<file path="config.mk">
export PLATFORM = asap7
export DESIGN_NAME = id_ex_stage
export DESIGN_NICKNAME = d
export VERILOG_FILES = /design/src/rtl/id_ex_stage.sv
export SDC_FILE = /design/constraint.sdc
export NUM_CORES = 1
export LEC_CHECK = 0
export ABC_AREA = 1
export BUFFER_PORTS_ARGS = -buffer_cell BUFx2_ASAP7_75t_R
export CORE_MARGIN = 3
export CORE_UTILIZATION = 49
export CORNER = WC
export DETAILED_ROUTE_END_ITERATION = 12
export PLACE_DENSITY = 0.82
export SLEW_MARGIN = 20
export SYNTH_ARGS = -nofsm -noshare
export SYNTH_HDL_FRONTEND = slang
export SYNTH_SLANG_ARGS = --single-unit
</file>
<file path="constraint.sdc">
# times in ps, capacitances in fF
create_clock -name clk -period 460 [get_ports clk]
set_clock_uncertainty 5 [all_clocks]
set_input_delay 23 -clock clk [delete_from_list [all_inputs] [get_ports clk]]
set_output_delay 23 -clock clk [all_outputs]
set_load 5 [all_outputs]
</file>
<file path="src/rtl/id_ex_stage.sv">
// ID/EX pipeline register with load-use hazard detection and bubble insertion.
// Optional load-use stall counter is built only when STALL_COUNT_EN is defined.
module id_ex_stage (
    input  logic        clk,
    input  logic        rst_n,
    input  logic        valid_ID,
    input  logic [4:0]  rs_ID,
    input  logic [4:0]  rt_ID,
    input  logic [4:0]  rd_ID,
    input  logic        rs_used_ID,
    input  logic        rt_used_ID,
    input  logic        we_ID,
    input  logic        memread_ID,
    input  logic        memwrite_ID,
    input  logic [3:0]  aluop_ID,
    input  logic [31:0] pc_ID,
    input  logic [31:0] rdata1_ID,
    input  logic [31:0] rdata2_ID,
    input  logic [31:0] imm_ID,
    input  logic        flush,
    output logic        valid_ID_EX,
    output logic [4:0]  rs_ID_EX,
    output logic [4:0]  rt_ID_EX,
    output logic [4:0]  rd_ID_EX,
    output logic        rs_used_ID_EX,
    output logic        rt_used_ID_EX,
    output logic        we_ID_EX,
    output logic        memread_ID_EX,
    output logic        memwrite_ID_EX,
    output logic [3:0]  aluop_ID_EX,
    output logic [31:0] pc_ID_EX,
    output logic [31:0] rdata1_ID_EX,
    output logic [31:0] rdata2_ID_EX,
    output logic [31:0] imm_ID_EX,
    output logic        stall,
    output logic [31:0] stall_count
);

    logic load_use;
    logic bubble;
    logic we_q;
    logic memwrite_q;

    always_comb begin
        load_use = valid_ID && memread_ID_EX && valid_ID_EX && (rd_ID_EX != 5'd0) &&
                   ((rs_used_ID && (rs_ID == rd_ID_EX)) || (rt_used_ID && (rt_ID == rd_ID_EX)));
        // Gated by rst_n so stall never shows while reset is held.
        stall  = rst_n && load_use && !flush;
        bubble = flush || stall || !valid_ID;
    end

    always_ff @(posedge clk) begin
        if (!rst_n || bubble) begin
            valid_ID_EX   <= 1'b0;
            rs_ID_EX      <= '0;
            rt_ID_EX      <= '0;
            rd_ID_EX      <= '0;
            rs_used_ID_EX <= 1'b0;
            rt_used_ID_EX <= 1'b0;
            we_q          <= 1'b0;
            memread_ID_EX <= 1'b0;
            memwrite_q    <= 1'b0;
            aluop_ID_EX   <= '0;
            pc_ID_EX      <= '0;
            rdata1_ID_EX  <= '0;
            rdata2_ID_EX  <= '0;
            imm_ID_EX     <= '0;
        end else begin
            valid_ID_EX   <= 1'b1;
            rs_ID_EX      <= rs_ID;
            rt_ID_EX      <= rt_ID;
            rd_ID_EX      <= rd_ID;
            rs_used_ID_EX <= rs_used_ID;
            rt_used_ID_EX <= rt_used_ID;
            we_q          <= we_ID;
            memread_ID_EX <= memread_ID;
            memwrite_q    <= memwrite_ID;
            aluop_ID_EX   <= aluop_ID;
            pc_ID_EX      <= pc_ID;
            rdata1_ID_EX  <= rdata1_ID;
            rdata2_ID_EX  <= rdata2_ID;
            imm_ID_EX     <= imm_ID;
        end
    end

    // Architectural side effects are only ever visible for a real instruction.
    assign we_ID_EX       = we_q && valid_ID_EX;
    assign memwrite_ID_EX = memwrite_q && valid_ID_EX;

`ifdef STALL_COUNT_EN
    logic [31:0] stall_count_q;

    always_ff @(posedge clk) begin
        if (!rst_n) begin
            stall_count_q <= '0;
        end else if (stall) begin
            stall_count_q <= stall_count_q + 32'd1;
        end
    end

    assign stall_count = stall_count_q;
`else
    assign stall_count = '0;
`endif

endmodule

</file>
## Word-level counts from Yosys, hierarchy flattened

Index checks and enable logic that the tools add are counted.

| word-level totals | value |
|---|---|
| register bits | 153 |
| input port bits | 156 |
| output and inout bits | 186 |
| word-level logic and storage cells | 35 |

| operators by class | value |
|---|---|
| equal/unequal tests | 2 |
| muxes and demuxes | 1 |
| reductions and logical operators | 18 |

Operators with widths:

| kind | count |
|---|---|
| $eq 5x5->1 | 2 |
| $logic_and 1x1->1 | 10 |
| $reduce_bool 5->1 | 1 |
| $logic_or 1x1->1 | 4 |
| $logic_not 1->1 | 3 |
| $mux 1 | 1 |

## Logic depth before layout (Yosys ltp)

Gate-level depths: netlist (run 1).

| depth | value |
|---|---|
| depth after elaboration | 10 |
| depth in mapped cells | 10 |
| mapped depth without buffers | 6 |

## Worst setup path before layout (run 1)

OpenSTA, ideal clock, no wires.

| timing path | value |
|---|---|
| path kind | reg2reg |
| start point | register valid_ID_EX |
| end point | register pc_ID_EX[0] |
| library setup time | 29.9 ps |
| data arrival time | 368.2 ps |
| data required time | 425.1 ps |
| path slack | 56.9 ps |
| cell stages (with the launch flop) | 10 |
| buffers on the path | 3 |
| clock period less this slack | 403.1 ps |
| cells stage by stage | DFFHQNx1 > INVx1 > NAND2x1 > NOR2x1 > NAND2x1 > AOI21x1 > BUFx6f > BUFx12f > BUFx10 > NOR3x2 |

| on the way | value |
|---|---|
| word-level cells in the longest chain between the ends | 8 |

RTL lines:

| what | line | source |
|---|---|---|
| start: declaration | 21 | `output logic valid_ID_EX,` |
| start signal: assignment | 54 | `valid_ID_EX <= 1'b0;` |
| start signal: assignment | 69 | `valid_ID_EX <= 1'b1;` |
| $logic_and 1x1->1 (3 in series) | 45 | `load_use = valid_ID && memread_ID_EX && valid_ID_EX && (rd_ID_EX != 5'd0) &&` |
| $logic_and 1x1->1 (2 in series) | 48 | `stall = rst_n && load_use && !flush;` |
| $logic_or 1x1->1 (2 in series) | 49 | `bubble = flush \|\| stall \|\| !valid_ID;` |
| $logic_or 1x1->1 | 53 | `if (!rst_n \|\| bubble) begin` |
| end signal: assignment | 79 | `pc_ID_EX <= pc_ID;` |
| end: declaration | 31 | `output logic [31:0] pc_ID_EX,` |

Every way passes these cells.
A chain may end at the register's enable or synchronous reset.

## Worst setup path after layout (run 1)

| timing path | value |
|---|---|
| start point | register rd_ID_EX[2] |
| end point | output stall |

| on the way | value |
|---|---|
| word-level cells in the longest chain between the ends | 6 |
| elaborated cells on any way between the ends | 10 |
| those cells by class | eq/ne: 2; reduce/logical: 8 |

RTL lines:

| what | line | source |
|---|---|---|
| start: declaration | 24 | `output logic [4:0] rd_ID_EX,` |
| start signal: assignment | 72 | `rd_ID_EX <= rd_ID;` |
| $eq 5x5->1 | 46 | `((rs_used_ID && (rs_ID == rd_ID_EX)) \|\| (rt_used_ID && (rt_ID == rd_ID_EX)));` |
| $logic_and 1x1->1 | 46 |  |
| $logic_or 1x1->1 | 46 |  |
| $logic_and 1x1->1 * | 45 |  |
| $logic_and 1x1->1 * (2 in series) | 48 |  |
| end: declaration | 35 | `output logic stall,` |

Mark *: on every way between the ends. The rest lies on a longest branch, timed or not.

==> impl_metrics.ini, run 1 <==
[clock_tree]
cts.reportedPaths.clkPinSlew_ps = 28
clockBufferDepth = 2
cts.sinks = 153
htreeDepth = 4
cts_root_buffer = BUFx4
cts_tree = built
clock_latency_ps = 123
numCtsBuffers = 17

[placement]
place_congestion = 0.545
dp_hpwl_um = 2320
post-place-ws_ps = 40.6
portBuffers = 309

[routing]
avgViaCountPerCell = 5.56
num_vias = 9174
dr.pass1.iters = 3
drt_wl_total_um = 4020
drtIter0Drc = 166
wire_per_inst_um = 2.44
drc_errors = 0
ant_nets = 0

[floorplanning]
die_width_um = 20.2
start_util_pct = 50.5
io_pins = 342
row_count = 51
coreArea_um2 = 195
die_area_um2 = 407
dieHeight_um = 20.2

[global_routing]
gr-usage-m4_pct = 8.11
grt_pass1_wl_um = 4460
grt-ovfl-total = 0
grt_use_m3_pct = 17.4
use_m2_pct = 14.3
grtUsageTotal_pct = 9.16
first_global_vias = 7595
grt_max_degree = 60
grt.busiest_layer = M3

[timing]
rsz0062_at_grt = yes
fmax_mhz = 2190
fin_crit_ps = 457
fin_ws_ps = 3.15
max-slew-margin-rel_pct = 24.3
fin_crit_sh_pct = 99.3
finalMaxSlewViolations = 0
finalHoldViolCount = 0
worst_slew_pin_slew_ps = 242
setup_violations = 0

[setup_path]
r2r_slack_ps = 7
r2r-end = imm_ID_EX[30]
worst_ep_required_time_ps = 432
cp_max_fo = 6
start_kind = flop
path_class = flop to output pin
crit_path_end_kind = output pin
reg2reg_depth = 8
rr_startpoint = rd_ID_EX[2]
worstPathArrival_ps = 429

[synthesis]
synth_seq_cells = 153
seq_area_frac_synth_pct = 45.3
syn-instance-count = 706
syn-cell-area_um2 = 98.5
avgSynthCellArea_um2 = 0.139
ys_warn_count = 1
ys_types = 19

[power_and_ir_drop]
power_uw = 806
leakage_nw = 2190
ir_drop_uv = 2780
power.density_nw_per_um2 = 4840

[finish]
fin_nets = 1691
n_fill_cell = 561
layout-drive-gt1-share_pct = 60.6
layout_commonest_cell = BUFx2
layout_common_cells = BUFx2, INVx1, DFFHQNx1
n_antenna_cell = 0
area_delta_synth_final_pct = 69.2

[min_path]
holdPathStages = 6
hold_path_end = imm_ID_EX[22]
min_from = imm_ID[22]
hold_class = input pin to flop

[status]
status = completed

[run]
drv_cap = 0
[how the worst max path moves through the flow]
stage,from,endpoint,slack [ps]
floorplan,valid_ID_EX,pc_ID_EX[0],57
global placement,rd_ID_EX[1],imm_ID_EX[2],53
detailed placement,rd_ID_EX[3],imm_ID_EX[5],41
CTS,rd_ID_EX[4],stall,2
global route,rd_ID_EX[2],stall,-13
finish,rd_ID_EX[2],stall,3
[where the power goes]
part,switching (mW),internal [mW],leakage (nW),total [mW]
sequential,0.00319,0.320,399,0.323
clock,0.132,0.193,121,0.325
combinational,0.0768,0.0792,1670,0.158
[cells in the mapped netlist]
cell	n	area, µm²
NAND2x1	3	0.262
INVx1	305	13.3
BUFx4	1	0.102
OR3x1	1	0.0875
AND3x1	1	0.0875
XNOR2x2	10	1.60
BUFx12f	2	0.525
AOI21x1	1	0.117
NOR3x1	102	16.4
TIELOx1	1	0.0437
NOR3x2	50	14.6
NAND3x1	2	0.321
DFFHQNx1	153	44.6
BUFx2	48	3.50
AND2x2	1	0.0875
BUFx3	9	0.787
NOR2x1	10	0.875
BUFx10	5	1.02
BUFx6f	1	0.146
[layer usage]
layer	wire length, µm	vias to the layer above
M3	1970	753
M6	0	0
M4	655	232
M7	0	-
M5	342	2
M1	-	3494
M2	1050	4693
[cell type report]
cell class              count  area, µm²  share of cell area [%]
repair buffers            845       63.7                    38.2
flip-flops and latches    153       44.6                    26.8
tie cells                  32       1.40                   0.840
clock buffers              24       5.15                    3.09
multi-input cells         181       34.4                    20.6
inverters                 305       13.3                    8.01
clock inverters             8       1.04                   0.622
well taps                 102       2.97                    1.79
[through the flow]
stage          setup TNS (ps)  utilization, %  hold slack (ps)  std cells  cell area, µm²
6_report                    0            85.5             1.29       1650             167
5_1_grt                 -59.9            85.5            -1.94       1650             167
4_1_cts                     0            74.3            -73.5       1368             145
3_5_place_dp                0            62.3             58.6       1102             121
3_3_place_gp                0            62.3             57.6       1102             121
2_1_floorplan               0               -             30.0        737            99.8
[worst max-delay path, cell delays in order, from the launching register on]
cell and delay (ps):
DFFHQNx1 103, XNOR2x2 70, NOR2x1 20, NAND3x1 19, AOI21x1 25, BUFx10 39, BUFx12f 26
[logic make-up (layout without fill, tap and decap cells)]
group           Yosys count  in the layout  synth area share [%]
simple gates            170            170                  33.2
compound gates            1              1                 0.118
buf+inv                 371           1182                  19.7
flops                   153            153                  45.3
other cells               1             32                0.0444
xor+xnor                 10             10                  1.63
[registers in the layout, summed over array words and instances, names as in the netlist, 4 cells and up]
| register | flops |
|---|---|
| rs_ID_EX | 5 |
| rt_ID_EX | 5 |
| aluop_ID_EX | 4 |
| rdata2_ID_EX | 32 |
| pc_ID_EX | 32 |
| imm_ID_EX | 32 |
| rdata1_ID_EX | 32 |
| rd_ID_EX | 5 |
[repair_timing]
item / in CTS / in global routing
gates resized for setup: 3 / 12
hold endpoints to repair: 152 / 118
setup buffers: 6 / 4
hold buffers: 229 / 276
endpoints found under the setup margin: 1 / 33
pin swaps: 4 / 5
Power figures use the tool's default switching activity.
==> run 2: changes to the inputs <==
- PLACE_DENSITY: 0.82 -> 0.87
==> impl_metrics.ini, run 2 (same netlist as run 1, synthesis figures left out) <==
[status]
status = finished, violations left
violations = hold timing, setup timing

[placement]
dp_hpwl_um = 2340
place_inst = 1106
portBuffers = 309
place_congestion = 0.532

[floorplanning]
start_util_pct = 50.5
row_count = 51
io_pins = 342
coreArea_um2 = 195
dieHeight_um = 20.2
die_width_um = 20.2
die_area_um2 = 407

[clock_tree]
htreeDepth = 4
cts.reportedPaths.clkPinSlew_ps = 26
cts_root_buffer = BUFx4
numCtsBuffers = 17
cts.sinks = 153
cts_tree = built
clock_latency_ps = 127
clockBufferDepth = 2

[setup_path]
start_kind = flop
startpoint = rd_ID_EX[1]
worst_ep_required_time_ps = 552
cp_max_fo = 17
setup.worst_path.end = rs_ID_EX[3]
r2r-end = rs_ID_EX[3]
rr_startpoint = rd_ID_EX[1]
r2r_slack_ps = -6
worstPathArrival_ps = 557
path_class = flop to flop
crit_path_end_kind = flop
reg2reg_depth = 8

[finish]
area_delta_synth_final_pct = 69.8
layout-drive-gt1-share_pct = 60.5
fin_nets = 1689
layout_commonest_cell = BUFx2
layout_common_cells = BUFx2, INVx1, DFFHQNx1
n_antenna_cell = 0
final_cells = 1647
n_fill_cell = 569

[routing]
drc_errors = 0
dr.pass1.iters = 4
m2Wirelength_um = 1110
num_vias = 9186
avgViaCountPerCell = 5.58
drt_wl_total_um = 4170
drtIter0Drc = 97
wl_m3_um = 2020
wire_per_inst_um = 2.53
ant_nets = 0
m4WireLength_um = 633

[power_and_ir_drop]
leakage_nw = 2220
ir_drop_uv = 2810
power.density_nw_per_um2 = 5040

[timing]
fin_crit_sh_pct = 101
max-slew-margin-rel_pct = 30.1
holdWs_ps = -0.271
fin_ws_ps = -5.72
rsz0062_at_grt = yes
setup_violations = 15
tns_ps = -34.2
fmax_mhz = 2150
fin_crit_ps = 466
finalHoldViolCount = 1
worst_slew_pin_slew_ps = 224
finalMaxSlewViolations = 0

[global_routing]
first_global_vias = 7695
grt_pass1_wl_um = 4610
grt-ovfl-total = 0
grt_max_degree = 41
grtUsageTotal_pct = 9.48

[min_path]
hold_class = input pin to flop

[run]
drv_cap = 0
==> run 2: cell count changes in the layout (fill, tap and decap cells not counted), sizes merged <==
cell     before  now
BUF         869  868
CKINVDC       1    2
INV         312  309
==> run 2: through the flow <==
step           power [mW]  worst slack, ps  utilization [%]  hold slack (ps)  area (µm²)
4_1_cts             0.800            0.487             75.0            -72.4         146
6_report            0.842            -5.72             85.8           -0.271         167
5_1_grt             0.856            -14.9             85.8            -4.28         167
2_1_floorplan       0.399             56.9                -             30.0        99.8
3_5_place_dp        0.427             30.8             62.6             58.5         122
3_3_place_gp        0.426             40.4             62.6             57.7         122
==> run 2: how the worst min path moves through the flow <==
stage	from	to	slack, ps	cells past startpoint
finish	aluop_ID[1]	aluop_ID_EX[1]	-0.3	6
global route	aluop_ID[1]	aluop_ID_EX[1]	-4	6
CTS	rdata2_ID[19]	rdata2_ID_EX[19]	-72	3
detailed placement	rdata2_ID[14]	rdata2_ID_EX[14]	59	3
global placement	pc_ID[30]	pc_ID_EX[30]	58	3
floorplan	imm_ID[31]	imm_ID_EX[31]	30	2
==> run 2: routing by layer <==
metal / vias up / part of all wire (%) / track usage, %
M4: 230 / 15 / 8.54
M6: 0 / 0 / 0
M1: 3488 / - / -
M2: 4672 / 27 / 14.4
M3: 792 / 49 / 17.9
M7: - / 0 / 0
M5: 4 / 9.7 / 6.38
==> run 2: power by group <==
part / internal, mW / switching [mW] / leakage [nW]
registers: 0.320 / 0.00324 / 399
clock network: 0.229 / 0.133 / 140
logic: 0.0780 / 0.0777 / 1680
total: 0.626 / 0.214 / 2220
==> run 2: final cells by class <==
type / instances / area, µm² / share of cell area [%]
Timing Repair Buffer: 843 / 63.4 / 37.9
Sequential cell: 153 / 44.6 / 26.7
Multi-Input combinational cell: 181 / 34.4 / 20.6
Inverter: 305 / 13.3 / 7.98
Clock buffer: 25 / 6.08 / 3.64
Tap cell: 102 / 2.97 / 1.78
Tie cell: 32 / 1.40 / 0.837
Clock inverter: 6 / 1.02 / 0.610
==> run 2: worst max-delay path: stages (launching register included) <==
cell and delay (ps):
DFFHQNx1 102, XNOR2x2 55, NOR2x1 20, NAND3x1 29, AOI21x1 25, BUFx2 39
BUFx10 46, BUFx5 70, NOR3x1 32
==> run 2: what timing repair did <==
action,in CTS,in global routing
setup endpoints to repair,1,87
setup buffers,4,1
hold buffers,230,275
pin swaps,1,9
gates resized for setup,4,19
hold endpoints to repair,152,121
==> run 3: changes to the inputs <==
- BUFFER_PORTS_ARGS: -buffer_cell BUFx2_ASAP7_75t_R -> -buffer_cell BUFx4_ASAP7_75t_R
- CORE_UTILIZATION: 49 -> 40
- PLACE_DENSITY: 0.87 -> 0.74
- clock period: 460 -> 450 ps (I/O delays scaled with it)
==> impl_metrics.ini, run 3 (same netlist as run 1, synthesis figures left out) <==
[status]
status = completed

[global_routing]
grt_max_degree = 33
first_global_vias = 7351
grt_pass1_wl_um = 4500
grt-ovfl-total = 0
grtUsageTotal_pct = 7.91

[power_and_ir_drop]
power_switching_uw = 211
pwr-share-comb_pct = 20.8
ir_drop_uv = 2260
power.density_nw_per_um2 = 4740
p_int_uw = 591
p_clk_share_pct = 38.1
leakage_nw = 2430
power_uw = 804
swShare_pct = 26.3
seq_power_share_pct = 41.0

[floorplanning]
start_util_pct = 40.9
die_width_um = 21.7
io_pins = 342
coreArea_um2 = 241
dieHeight_um = 21.7
row_count = 57
die_area_um2 = 470

[finish]
finish.utilization_pct = 70.4
layout_common_cells = BUFx2, BUFx4, INVx1
layout-drive-gt1-share_pct = 58.8
layout_commonest_cell = BUFx2
fin_nets = 1626
area_delta_synth_final_pct = 72.3
fin_area_um2 = 170
n_antenna_cell = 0

[setup_path]
worst_ep_required_time_ps = 423
crit_path_end_kind = output pin
path_class = flop to output pin
start_kind = flop
worstPathArrival_ps = 418
cp_max_fo = 4

[timing]
fmax_mhz = 2240
finalMaxSlewViolations = 0
setup_violations = 0
holdWs_ps = 5.40
finalHoldViolCount = 0
worst_slew_pin_slew_ps = 213
fin_crit_sh_pct = 99.1
fin_crit_ps = 446
rsz0062_at_grt = yes
max-slew-margin-rel_pct = 33.4

[run]
drv_cap = 0

[placement]
place_area_um2 = 131
portBuffers = 309
place_congestion = 0.530
dp_hpwl_um = 2380

[clock_tree]
cts.sinks = 153
cts_tree = built
clock_latency_ps = 124
clockBufferDepth = 2
cts.reportedPaths.clkPinSlew_ps = 26
cts_root_buffer = BUFx4
htreeDepth = 4
numCtsBuffers = 17

[routing]
num_vias = 8429
drt_wl_total_um = 3580
ant_nets = 0
drc_errors = 0
wire_per_inst_um = 2.24
drtIter0Drc = 107
avgViaCountPerCell = 5.28
dr.pass1.iters = 4

[min_path]
hold_class = input pin to flop
==> run 3: final timing paths <==
kind	depth (start not counted)	to	startpoint	slack (ps)
hold reg to reg	9	rdata2_ID_EX[30]	memread_ID_EX	250
setup / recovery	6	stall	rd_ID_EX[1]	4
hold / removal	5	rdata1_ID_EX[0]	rdata1_ID[0]	5
setup reg to reg	8	rdata2_ID_EX[11]	rd_ID_EX[1]	11
==> run 3: area by class of cell <==
type                            count  area [µm²]
Fill cell                         875        71.3
Sequential cell                   153        44.6
Clock inverter                     10        1.18
Inverter                          305        13.3
Tie cell                           32        1.40
Timing Repair Buffer              780        67.0
Tap cell                          114        3.32
Multi-Input combinational cell    181        34.4
Clock buffer                       21        4.43
==> run 3: per-stage QoR <==
step | setup WS [ps] | TNS (ps) | instances
3_3_place_gp | 43.8 | 0 | 1116
4_1_cts | -0.305 | -0.305 | 1383
3_5_place_dp | 40.6 | 0 | 1116
2_1_floorplan | 46.9 | 0 | 737
6_report | 4.01 | 0 | 1596
5_1_grt | -16.4 | -32.3 | 1596
==> run 3: power groups by stage <==
stage | clock (mW) | combinational (mW) | sequential [mW]
after floorplan | 0 | 0.0673 | 0.340
after global placement | 0 | 0.112 | 0.340
after detailed placement | 0 | 0.112 | 0.341
after CTS | 0.308 | 0.139 | 0.330
after global routing | 0.319 | 0.174 | 0.330
final | 0.307 | 0.168 | 0.330
==> run 3: repair_timing <==
action                                  in CTS  in global routing
setup buffers                                6                  0
endpoints found under the hold margin      152                 75
pin swaps                                    5                  7
hold buffers                               231                213
gates resized for setup                      4                 10
endpoints found under the setup margin       1                 93
==> run 3: per-layer routing <==
| layer | GRT usage [%] | wire [µm] | vias to the layer above |
|---|---|---|---|
| M1 | - | - | 3362 |
| M2 | 12.3 | 1020 | 4240 |
| M3 | 13.3 | 1600 | 629 |
| M4 | 9.61 | 686 | 196 |
| M5 | 4.58 | 268 | 2 |
| M6 | 0 | 0 | 0 |
| M7 | 0 | 0 | - |
==> run 3: critical path: stages, from the launching register on <==
cell and delay, ps:
DFFHQNx1 100, XNOR2x2 55, NOR2x1 17, NAND3x1 28
AOI21x1 25, BUFx10 39, BUFx12f 27
